--- src/rtl/fetch_stage.sv ---
// IF stage: PC register, single-outstanding instruction fetch over req/ready + rvalid,
// one-entry response buffer for decode stalls, and the IF/ID pipeline register.
//
// state | meaning
// IDLE  | no request in flight; may issue a fetch for PCF
// WAIT  | request accepted, response for PCF pending
// DROP  | request in flight was redirected away; next response is discarded
module fetch_stage #(
    parameter int              XLEN      = 32,
    parameter logic [XLEN-1:0] RESET_PC  = '0,
    parameter logic [31:0]     NOP_INSTR = 32'h0000_0013
) (
    input  logic            clk,
    input  logic            rst_n,
    input  logic            PCWrite,
    input  logic            IF_ID_Write,
    input  logic            PCSrcE,
    input  logic [XLEN-1:0] PCTargetE,
    output logic            imem_req,
    output logic [XLEN-1:0] imem_addr,
    input  logic            imem_ready,
    input  logic            imem_rvalid,
    input  logic [31:0]     imem_rdata,
    output logic [31:0]     InstrD,
    output logic [XLEN-1:0] PCD,
    output logic [XLEN-1:0] PCPlus4D,
    output logic            ValidD
);

    typedef enum logic [1:0] {
        S_IDLE = 2'd0,
        S_WAIT = 2'd1,
        S_DROP = 2'd2
    } state_t;

    state_t          state_q, state_d;
    logic [XLEN-1:0] pcf_q, pcf_d;
    logic            buf_valid_q, buf_valid_d;
    logic [31:0]     buf_instr_q, buf_instr_d;
    logic [XLEN-1:0] buf_pc_q, buf_pc_d;
    logic [31:0]     instr_id_q, instr_id_d;
    logic [XLEN-1:0] pc_id_q, pc_id_d;
    logic [XLEN-1:0] pcplus4_id_q, pcplus4_id_d;
    logic            valid_id_q, valid_id_d;

    logic            handshake;
    logic            resp_ok;
    logic [XLEN-1:0] pcf_plus4;

    // Request is masked during reset so nothing leaks out before PCF is valid.
    assign imem_req  = rst_n & (state_q == S_IDLE) & ~buf_valid_q & PCWrite & ~PCSrcE;
    assign imem_addr = pcf_q;
    assign handshake = imem_req & imem_ready;
    assign resp_ok   = (state_q == S_WAIT) & imem_rvalid & ~PCSrcE;
    assign pcf_plus4 = pcf_q + XLEN'(4);

    assign InstrD   = instr_id_q;
    assign PCD      = pc_id_q;
    assign PCPlus4D = pcplus4_id_q;
    assign ValidD   = valid_id_q;

    always_comb begin
        state_d      = state_q;
        pcf_d        = pcf_q;
        buf_valid_d  = buf_valid_q;
        buf_instr_d  = buf_instr_q;
        buf_pc_d     = buf_pc_q;
        instr_id_d   = instr_id_q;
        pc_id_d      = pc_id_q;
        pcplus4_id_d = pcplus4_id_q;
        valid_id_d   = valid_id_q;

        case (state_q)
            S_IDLE: if (handshake) state_d = S_WAIT;
            S_WAIT: begin
                if (imem_rvalid)  state_d = S_IDLE;
                else if (PCSrcE)  state_d = S_DROP;
            end
            S_DROP: if (imem_rvalid) state_d = S_IDLE;
            default: state_d = S_IDLE;
        endcase

        if (PCSrcE) begin
            // Redirect wins over everything, including a decode stall.
            pcf_d       = PCTargetE;
            buf_valid_d = 1'b0;
            valid_id_d  = 1'b0;
            instr_id_d  = NOP_INSTR;
        end else begin
            if (resp_ok) pcf_d = pcf_plus4;

            if (IF_ID_Write) begin
                if (buf_valid_q) begin
                    instr_id_d   = buf_instr_q;
                    pc_id_d      = buf_pc_q;
                    pcplus4_id_d = buf_pc_q + XLEN'(4);
                    valid_id_d   = 1'b1;
                    buf_valid_d  = 1'b0;
                end else if (resp_ok) begin
                    instr_id_d   = imem_rdata;
                    pc_id_d      = pcf_q;
                    pcplus4_id_d = pcf_plus4;
                    valid_id_d   = 1'b1;
                end else begin
                    instr_id_d   = NOP_INSTR;
                    valid_id_d   = 1'b0;
                end
            end

            if (resp_ok && !(IF_ID_Write && !buf_valid_q)) begin
                buf_valid_d = 1'b1;
                buf_instr_d = imem_rdata;
                buf_pc_d    = pcf_q;
            end
        end
    end

    always_ff @(posedge clk or negedge rst_n) begin
        if (!rst_n) begin
            state_q      <= S_IDLE;
            pcf_q        <= RESET_PC;
            buf_valid_q  <= 1'b0;
            buf_instr_q  <= '0;
            buf_pc_q     <= '0;
            instr_id_q   <= NOP_INSTR;
            pc_id_q      <= '0;
            pcplus4_id_q <= '0;
            valid_id_q   <= 1'b0;
        end else begin
            state_q      <= state_d;
            pcf_q        <= pcf_d;
            buf_valid_q  <= buf_valid_d;
            buf_instr_q  <= buf_instr_d;
            buf_pc_q     <= buf_pc_d;
            instr_id_q   <= instr_id_d;
            pc_id_q      <= pc_id_d;
            pcplus4_id_q <= pcplus4_id_d;
            valid_id_q   <= valid_id_d;
        end
    end

endmodule

--- config.mk ---
export PLATFORM = ihp-sg13g2
export DESIGN_NAME = fetch_stage
export DESIGN_NICKNAME = d
export VERILOG_FILES = /design/src/rtl/fetch_stage.sv
export SDC_FILE = /design/constraint.sdc
export NUM_CORES = 1
export LEC_CHECK = 0
export BUFFER_PORTS_ARGS = -buffer_cell sg13g2_buf_2
export CAP_MARGIN = 40
export CORE_ASPECT_RATIO = 1.25
export CORE_MARGIN = 18
export CORE_UTILIZATION = 43
export CTS_BUF_LIST = sg13g2_buf_8
export DETAILED_ROUTE_END_ITERATION = 6
export SLEW_MARGIN = 0
export SYNTH_ARGS = -nofsm -noshare
export SYNTH_HDL_FRONTEND = slang
export SYNTH_SLANG_ARGS = --single-unit
--- constraint.sdc ---
create_clock -name clk -period 1.65 [get_ports clk]
set_input_delay 0.0825 -clock clk [delete_from_list [all_inputs] [get_ports clk]]
set_output_delay 0.0825 -clock clk [all_outputs]
set_load 0.02 [all_outputs]
# Word-level counts from Yosys, hierarchy flattened
# Index checks and enable logic that the tools add are counted.
[totals]
in_bits = 71
output_inout_bits = 130
memories = 0
elab_cells = 58
register_bits = 196
latch_bits = 0
romBits = 0
ram_bits = 0
[op_classes]
n_mul = 0
n_reduce_logical = 12
bitwise_logic = 9
muxes = 21
magnitude_cmp = 0
div = 0
eq_ne = 5
shifts = 0
addsub = 2
[ops]
columns = ["op", "count"]
rows = [
  ["two-way mux 32 bit", 9],
  ["adder 32 x 3 -> 32 bit, second input constant", 2],
  ["two-way mux 2 bit", 4],
  ["AND 1 bit", 7],
  ["two-way mux 1 bit", 7],
  ["case mux 2 bit (3 select lines)", 1],
  ["AND reduction 3 bit", 2],
  ["nonzero test 2 bit", 3],
  ["!= test 2 bit, second input constant", 2],
  ["!= test 3 bit, second input constant", 1],
  ["nonzero test 3 bit", 1],
  ["equality test 2 x 1 -> 1 bit, second input constant", 1],
  ["equality test 2 bit, second input constant", 1],
  ["logical AND 1 bit", 2],
  ["logical NOT 1 bit", 2],
  ["logical NOT 2 bit", 1],
  ["NOT 1 bit", 2],
  ["AND reduction 2 bit", 1],
]

# Logic depth before layout (Yosys ltp)
# Gate-level depths: netlist of the first run.
[logic_depth]
ltp_word = 8
mapped_depth = 9
ltp_nobuf = 5

# Worst setup path before layout of the first run
# No wires, ideal clock.
[synth_timing]
path_type = "flip-flop to flip-flop"
start = "register pcf_q[15] (netlist: imem_addr[15])"
end = "register pcplus4_id_q[28] (netlist: PCPlus4D[28])"
setup_time_ps = 121
path_stages_with_launch = 10
setup_slack_ps = 281
required_ps = 1529
n_path_buf = 4
arrival_ps = 1248
period_less_slack_ps = 1369
path_cell_list = "dfrbpq_1 -> buf_4 -> nand4_1 -> buf_2 -> nor4_2 -> buf_4 -> nand4_1 -> buf_2 -> or4_1 -> nand4_1"
[synth_between]
elab_chain_cells = 3
[synth_lines]
columns = ["element", "line_no", "text"]
rows = [
  ["start: declaration", "37", "logic [XLEN-1:0] pcf_q, pcf_d;"],
  ["start signal: assignment", "131", "pcf_q <= pcf_d;"],
  ["adder 32 x 3 -> 32 bit", "55", "assign pcf_plus4 = pcf_q + XLEN'(4);"],
  ["two-way mux 32 bit", "99", "end else if (resp_ok) begin"],
  ["two-way mux 32 bit", "93", "if (buf_valid_q) begin"],
  ["end signal: assignment", "137", "pcplus4_id_q <= pcplus4_id_d;"],
  ["end: declaration", "43", "logic [XLEN-1:0] pcplus4_id_q, pcplus4_id_d;"],
]
# No other way between the ends. The select of a mux whose other input is x is not followed.
# A chain may end at the register's enable or synchronous reset.

# Worst setup path in the final report of the first run
[layout_timing]
start = "register buf_pc_q[12]"
end = "register pcplus4_id_q[27] (netlist: PCPlus4D[27])"
[layout_between]
elab_chain_cells = 2
[layout_lines]
columns = ["element", "line_no", "text"]
rows = [
  ["start: declaration", "40", "logic [XLEN-1:0] buf_pc_q, buf_pc_d;"],
  ["start signal: assignment", "134", "buf_pc_q <= buf_pc_d;"],
  ["adder 32 x 3 -> 32 bit", "96", "pcplus4_id_d = buf_pc_q + XLEN'(4);"],
  ["two-way mux 32 bit", "93", ""],
]
# No other way between the ends.

==> results.cfg, run 1 <==
[setup_path]
cp-end-kind = flip-flop
path_buf_inv = 1
arrival_ns = 1.73
crit_fanout = 8
critPathRequiredTime_ns = 1.81
crit_path_frequent_cell = nand4_1
cpPeakStageDelay_ns = 0.42
worstSetupPathType = flip-flop to flip-flop
crit_slowest_cell = nor4_2
path_delay_family = simple AND/OR/NAND/NOR gates
cp-start-kind = flip-flop
cp_cell_sequence = nand4_1 -> nor4_2 -> buf_8 -> a21oi_1 -> o21ai_1 -> nand4_1

[finish]
fill_cells = 2393
multi_input_area_um2 = 8020
seq_area_um2 = 9500
final_util = 0.539
drive_gt1_frac = 0.188
fin_nets = 1552
diodes = 0
final_cell_mix = 219 x buf_2, 194 x dfrbpq_1, 170 x buf_1, 113 x nand2_1, 95 x o21ai_1
area.growth.synth_to_final_pct = 23.2
final_common_cell = buf_2
fin_cells = 1481

[clock_network]
clkLatencyLatePin_ns = 0.31
numCtsBuffers = 49
cts_resized = 0
path_clk_slew_ns = 0.03
clk_path_buf_depth = 3
ctsRootBufferMaster = buf_8
h-tree-depth = 5
cts.sinks = 194
postCtsSetupRepairBufs = 0
cts_tree = built

[pwr]
leakage_nw = 1380
ir_worst_vdd_mv = 7.98
power_density_nw_per_um2 = 560

[global_routing]
grt_max_degree = 17
grt_usage = 0.101
grt-ovfl-total = 0
antenna_found_initial = 0
grt_pass1_vias = 9566
grt_pass1_wl_mm = 70.2

[floorplan]
tap_cells = 0
row_count = 61
die_y_um = 270
fp.dieW_um = 223
die_area_um2 = 60300
initial_core_util = 0.438
core-area_um2 = 43100
ios = 201

[timing]
whs_ns = 0.0631
rsz0062_at_grt = no
fanout_violations = 1
fin_crit_ns = 1.56
fin_tns_setup_ns = 0
maxSlewViolCount = 0
hold_viol_final = 0
skew_ns = 0.00553
period_share = 0.948
slew_headroom = 0.830
tightestPinTransition_ns = 0.425
fmax_ghz = 0.640
worst_slack_ns = 0.0865
setup_violations = 0

[yosys]
syn_avg_cell_area_um2 = 17.2
yosysSeqAreaShare = 0.505
synthFlopType = dfrbpq_1
ys_warn_count = 1
synth.ff_latch_count = 194
synth.net_count = 1169
synth_cell_types = 32
synth_area_um2 = 18800
netlist_instances = 1098

[hold_path]
hp-class = input port to flip-flop

[status]
outcome = finished, violations left
violations = max-fanout violations

[routing]
drc = 0
vias = 9375
dr.pass1.iters = 5
drt_iter0_drc = 574
ant_nets = 0
routedWlPerCell_um = 31.3
viasPerCell = 6.33
wl_mm = 46.4

[run]
cap_viol_max_count = 0

[place]
detailedPlace.worstSlack_ns = 0.123
place_inst = 1363
place_hpwl_mm = 36.2
port_buffers = 200
gp_congestion = 0.542
==> sequential cells by signal, indices dropped and copies added (netlist names) <==
| name | count |
|---|---|
| InstrD | 32 |
| PCD | 32 |
| buf_instr_q | 32 |
| buf_pc_q | 32 |
| imem_addr | 32 |
| PCPlus4D | 30 |
| state_q | 2 |
| ValidD | 1 |
| buf_valid_q | 1 |
==> per-stage QoR <==
stage          power [mW]  cell area [um^2]
3_5_place_dp         9.43             20900
3_3_place_gp         9.39             20900
2_1_floorplan        8.64             18800
6_report             13.0             23200
5_1_grt              13.4             23200
4_1_cts              13.0             23200
==> tightest hold or removal path: stages <==
cell and delay, ns:
buf_2 0.07, inv_1 0.06, nand2_1 0.05, a21oi_1 0.06
==> report_power, final <==
part | switching (mW) | total [mW] | internal (mW)
combinational | 0.994 | 1.79 | 0.795
clock | 1.35 | 3.53 | 2.18
sequential | 0.353 | 7.67 | 7.32
==> final cells by class <==
| type | instances | area share |
|---|---|---|
| Multi-Input combinational cell | 751 | 0.346 |
| Inverter | 26 | 0.00610 |
| Timing Repair Buffer | 459 | 0.189 |
| Clock inverter | 2 | 0.000469 |
| Clock buffer | 49 | 0.0498 |
| Sequential cell | 194 | 0.410 |
==> per-layer routing <==
| layer | GRT usage | wire length (um) | vias to the layer above |
|---|---|---|---|
| Metal1 | - | - | 4706 |
| Metal2 | 0.246 | 23300 | 4403 |
| Metal3 | 0.162 | 21100 | 262 |
| Metal4 | 0.00511 | 1960 | 4 |
| Metal5 | 0 | 11 | - |
==> timing repair <==
action,CTS,global route
hold buffers,67,0
endpoints found under the hold margin,69,0
endpoints found under the setup margin,0,3
==> synth_stat cells, types with 5 or more instances <==
library cell	n	area, um^2
buf_2	33	299
and4_1	9	131
inv_1	26	142
a221oi_1	7	102
nor2_1	64	464
a21o_1	5	63.5
nand2b_1	6	54.4
buf_4	13	189
mux2_1	83	1510
nand4_1	34	370
and2_1	63	572
buf_8	6	142
or4_1	7	102
o21ai_1	95	862
nand3_1	29	263
dfrbpq_1	194	9500
nor3_1	15	136
xnor2_1	36	523
a21oi_1	73	662
a22oi_1	36	391
buf_1	75	544
nor2b_1	5	45.4
nand2_1	113	820
and3_1	6	76.2
nor4_1	23	250
xor2_1	29	421
==> logic make-up (layout without fill, tap and decap cells) <==
family,Yosys count,after routing,synth area share
XOR/XNOR,65,65,0.0501
flip-flops,194,194,0.505
multiplexers,83,83,0.0800
buffers and inverters,153,536,0.0698
AND/OR/NAND/NOR,385,385,0.184
AO/OA/AOI/OAI,218,218,0.112
==> path summary, 6_finish.rpt <==
path | startpoint | endpoint | slack (ns) | cells past startpoint
setup / recovery | buf_pc_q[12] | PCPlus4D[27] | 0.09 | 6
setup reg to reg | buf_pc_q[12] | PCPlus4D[27] | 0.09 | 6
min in group asynchronous | rst_n | buf_instr_q[4] | 0.14 | 2
hold / removal | IF_ID_Write | buf_valid_q | 0.06 | 4
max in group asynchronous | rst_n | PCD[15] | 0.94 | 4
hold reg to reg | PCD[3] | PCD[3] | 0.28 | 2
Note: power is estimated with default switching activity, not from simulation.
==> run 2, diff against run 1 <==
Settings changed: ABC_AREA set to 1, PLACE_DENSITY set to 0.66, SETUP_SLACK_MARGIN set to 0.15.
==> results.cfg, run 2 <==
[status]
outcome = finished, violations left
violations = max-fanout violations, negative setup slack

[finish]
diodes = 0
seq_area_um2 = 9510
fin_nets = 1531
drive_gt1_frac = 0.238
final_util = 0.582
fin_area_um2 = 22400
fill_cells = 2016
final_common_cell = buf_2
final_cell_mix = 232 x buf_2, 203 x buf_1, 188 x dfrbpq_1, 184 x o21ai_1, 140 x nand2_1
area.growth.synth_to_final_pct = 34.2
multi_input_area_um2 = 6320
fin_cells = 1460

[clock_network]
cts.sinks = 194
path_clk_slew_ns = 0.03
h-tree-depth = 5
cts_tree = built
numCtsBuffers = 49
clk_path_buf_depth = 3
clkLatencyLatePin_ns = 0.31
ctsRootBufferMaster = buf_8

[routing]
drt_iter0_drc = 412
drc = 0
ant_nets = 0
wl_mm = 38.9
routedWlPerCell_um = 26.7
viasPerCell = 5.77
vias = 8418
dr.pass1.iters = 5

[floorplan]
initial_core_util = 0.434
core-area_um2 = 38500
row_count = 58
die_y_um = 256
ios = 201
die_area_um2 = 54400
fp.dieW_um = 212
tap_cells = 0

[place]
post_dp_cell_area_um2 = 19600
gp_congestion = 0.541
port_buffers = 200
place_inst = 1303
place_hpwl_mm = 29.5

[yosys]
synth_area_leaders = dfrbpq_1 57%, o21ai_1 10%, nand2_1 6.6%, mux2_1 6.4%, a22oi_1 3.7%
synthFlopType = dfrbpq_1
ys_warn_count = 1
synth.net_count = 1034
syn_avg_cell_area_um2 = 17.3
yosys.area.top_type = dfrbpq_1
yosysSeqAreaShare = 0.569
synth_cell_types = 27
synthTopCellsByCount = 194 x dfrbpq_1, 184 x o21ai_1, 151 x nand2_1, 82 x inv_1, 64 x buf_1
synth.ff_latch_count = 194
netlist_instances = 963
yosysMostFrequentCell = dfrbpq_1
synth_top_area_frac = 0.569
synth_area_um2 = 16700

[timing]
skew_ns = 0.0112
tightestPinTransition_ns = 0.325
hold_viol_final = 0
maxSlewViolCount = 0
worst_slack_ns = -0.608
fin_tns_setup_ns = -11.14
fanout_violations = 1
fin_crit_ns = 2.26
rsz0062_at_grt = yes
fmax_ghz = 0.443
slew_headroom = 0.870
setup_violations = 32
period_share = 1.37
whs_ns = 0.0372

[setup_path]
cp-start-kind = flip-flop
crit_path_frequent_cell = buf_1
crit_slowest_cell = dfrbpq_2
cp-end-kind = flip-flop
cpPeakStageDelay_ns = 0.19
worstSetupPathType = flip-flop to flip-flop
crit_fanout = 2
arrival_ns = 2.44
critPathRequiredTime_ns = 1.83

[pwr]
ir_worst_vdd_mv = 10.3
leakage_nw = 1170
power_density_nw_per_um2 = 604

[global_routing]
grt_pass1_vias = 8713
grt_usage = 0.0937
grt-ovfl-total = 0
grt_max_degree = 17
antenna_found_initial = 0
grt_pass1_wl_mm = 59.1

[hold_path]
hp-class = input port to flip-flop

[run]
cap_viol_max_count = 0
## run 2: changes by cell type after synthesis, sizes merged, moves of 23 or more
cell,previous run,this run
a21oi,75,41
and2,63,5
buf,127,67
inv,26,84
mux2,83,59
nand2,113,155
nand4,34,9
nor2,64,21
nor4,26,3
o21ai,95,184
## run 2: critical path: cells and delay by family (launching register included)
kind | cells | cell delay, ns
compound gates | 3 | 0.20
buf+inv | 20 | 1.36
flops | 1 | 0.19
simple gates | 4 | 0.40
## run 2: kinds of logic (layout without fill, tap and decap cells)
| kind of cell | count (synthesis) | count (layout) | synth area share |
|---|---|---|---|
| buf+inv | 151 | 648 | 0.0580 |
| mux | 59 | 59 | 0.0641 |
| simple gates | 244 | 244 | 0.121 |
| compound gates | 286 | 286 | 0.162 |
| flops | 194 | 194 | 0.569 |
| xor+xnor | 29 | 29 | 0.0252 |
## run 2: metrics by stage
step | setup WS, ns | power, mW
global route | -0.821 | 14.1
CTS | -0.480 | 13.6
finish | -0.608 | 13.5
detailed placement | -0.480 | 10.0
global placement | -0.453 | 9.97
floorplan | -0.737 | 9.01
## run 2: routing by layer
metal | track usage | vias to the layer above | wire length [um]
Metal4 | 0 | 0 | 930
Metal3 | 0.147 | 163 | 16900
Metal1 | - | 4433 | -
Metal5 | 0 | - | 0
Metal2 | 0.237 | 3822 | 21100
## run 2: path summary, 6_finish.rpt
check                             startpoint           end  slack, ns  cells after the start
worst min-delay path            PCTargetE[4]  imem_addr[4]       0.04                      3
min in group asynchronous              rst_n  buf_pc_q[26]       0.37                      2
worst max-delay path             buf_pc_q[2]  PCPlus4D[10]      -0.61                     27
worst min register to register    InstrD[27]    InstrD[27]       0.29                      2
max in group asynchronous              rst_n    InstrD[31]       0.60                      5
worst max register to register   buf_pc_q[2]  PCPlus4D[10]      -0.61                     27
## run 2: cell type report
cell class,instances,share of cell area
clock inverters,2,0.000486
inverters,84,0.0208
clock buffers,49,0.0516
repair buffers,513,0.220
flip-flops and latches,194,0.425
multi-input cells,618,0.282
## run 2: power breakdown
part	switching, mW	internal (mW)
combinational	1.14	0.928
sequential	0.372	7.60
clock	1.31	2.18
total	2.82	10.7
## run 2: what timing repair did
item                       in CTS  in global routing
hold endpoints to repair       86                  1
hold buffers                   61                  1
resized for setup              10                 52
pin swaps                       4                 15
setup buffers                  27                 17
setup endpoints to repair      33                134
==> run 3, diff against run 2 <==
Settings changed: CORE_UTILIZATION 43 to 50, PLACE_DENSITY 0.66 to 0.75.
==> results.cfg, run 3 (same netlist as run 2, synthesis figures left out) <==
[clock_network]
path_clk_slew_ns = 0.03
cts_tree = built
ctsRootBufferMaster = buf_8
h-tree-depth = 5
clkLatencyLatePin_ns = 0.31
clk_path_buf_depth = 3
numCtsBuffers = 49
cts.sinks = 194

[floorplan]
initial_core_util = 0.511
ios = 201
tap_cells = 0
fp.dieW_um = 199
core-area_um2 = 32700
die_y_um = 240
row_count = 53
die_area_um2 = 47900

[place]
place_hpwl_mm = 29.5
gp_congestion = 0.577
post_dp_cell_area_um2 = 19600
detailedPlace.worstSlack_ns = -0.592
port_buffers = 200

[setup_path]
rr_endpoint = PCPlus4D[29]
worstSetupPathType = flip-flop to flip-flop
r2r-start = imem_addr[3]
critPathRequiredTime_ns = 1.84
cp_cell_sequence = nand2_2 -> nor3_2 -> nand4_1 -> nor3_2 -> nand4_1 -> buf_2 -> nor3_2 -> nand4_1 -> buf_2 -> nor3_2 -> nand4_1 -> buf_2 -> nor3_2 -> buf_8 -> nand3_1 -> nand2_1 -> nand3_1 -> nand2_1 -> nand2_2 -> nand2_2
r2r_slack_ns = -0.63
arrival_ns = 2.47
cp-end-kind = flip-flop
crit_fanout = 5
crit_slowest_cell = dfrbpq_2
ff2ff_path_depth = 20
cpPeakStageDelay_ns = 0.19
path_delay_family = simple AND/OR/NAND/NOR gates
cp-start-kind = flip-flop
crit_path_frequent_cell = nor3_2
path_buf_inv = 4

[routing]
wl_mm = 40.0
drt_iter0_drc = 492
routedWlPerCell_um = 27.4
vias = 8708
viasPerCell = 5.97
ant_nets = 0
drc = 0
dr.pass1.iters = 5

[finish]
fin_nets = 1528
fin_area_um2 = 22300
diodes = 0
area.growth.synth_to_final_pct = 33.5
final_cell_mix = 234 x buf_2, 201 x buf_1, 188 x dfrbpq_1, 184 x o21ai_1, 143 x nand2_1
final_util = 0.682
final_common_cell = buf_2
drive_gt1_frac = 0.232

[timing]
whs_ns = 0.0329
fanout_violations = 1
maxSlewViolCount = 0
hold_viol_final = 0
worst_slack_ns = -0.629
tightestPinTransition_ns = 0.310
fmax_ghz = 0.439
period_share = 1.38
rsz0062_at_grt = yes
slew_headroom = 0.876
fin_crit_ns = 2.28
setup_violations = 32
skew_ns = 0.00815

[global_routing]
grt_max_degree = 17
grt_pass1_wl_mm = 60.5
grt_usage = 0.108
grt_pass1_vias = 8796
antenna_found_initial = 0
grt-ovfl-total = 0

[hold_path]
worstHoldStart = PCTargetE[6]
hold_depth = 3
hp-class = input port to flip-flop
min_to = imem_addr[6]

[pwr]
ir_worst_vdd_mv = 7.54
leakage_nw = 825
power_density_nw_per_um2 = 608

[status]
outcome = finished, violations left
violations = max-fanout violations, negative setup slack

[run]
cap_viol_max_count = 0
-- run 3: metal layers --
| layer | wire length, um | track usage | share of wire |
|---|---|---|---|
| Metal2 | 21000 | 0.275 | 0.52 |
| Metal3 | 16800 | 0.163 | 0.42 |
| Metal4 | 2200 | 0.00716 | 0.055 |
| Metal5 | 0 | 0 | 0 |
-- run 3: power by group --
group          switching [mW]  internal (mW)
combinational            1.16          0.925
sequential              0.389           7.60
clock                    1.30           2.18
total                    2.84           10.7
-- run 3: worst max path at each step --
stage	end	start	slack [ns]	cells past startpoint
after CTS	PCPlus4D[27]	imem_addr[4]	-0.49	18
final	PCPlus4D[29]	imem_addr[3]	-0.63	20
after detailed placement	PCPlus4D[27]	imem_addr[2]	-0.59	16
after global placement	PCPlus4D[29]	imem_addr[3]	-0.51	17
after global routing	PCPlus4D[29]	imem_addr[4]	-0.76	20
after floorplan	PCPlus4D[29]	imem_addr[3]	-0.74	17
-- run 3: timing repair --
action / CTS / global route
resized for setup: 17 / 25
endpoints found under the setup margin: 31 / 119
setup buffers: 27 / 18
pin swaps: 9 / 10
hold endpoints to repair: 86 / 2
hold buffers: 63 / 2
-- run 3: stage by stage --
step                setup TNS (ns)  power (mW)  cells
floorplan                   -11.70        9.01    963
global placement             -8.15        9.94   1296
detailed placement           -9.50        9.99   1296
CTS                          -8.98        13.6   1438
global route                -16.89        14.0   1458
finish                      -12.19        13.5   1458
-- run 3: layout make-up --
cell class	count	area, um^2
clock inverters	3	16.3
multi-input cells	618	6310
inverters	84	470
flip-flops and latches	194	9510
clock buffers	49	1160
repair buffers	510	4830
fillers	1479	10400
-- run 3: tightest hold or removal path: stages --
cell and delay [ns]:
buf_2 0.05, a22oi_1 0.08, o21ai_1 0.06
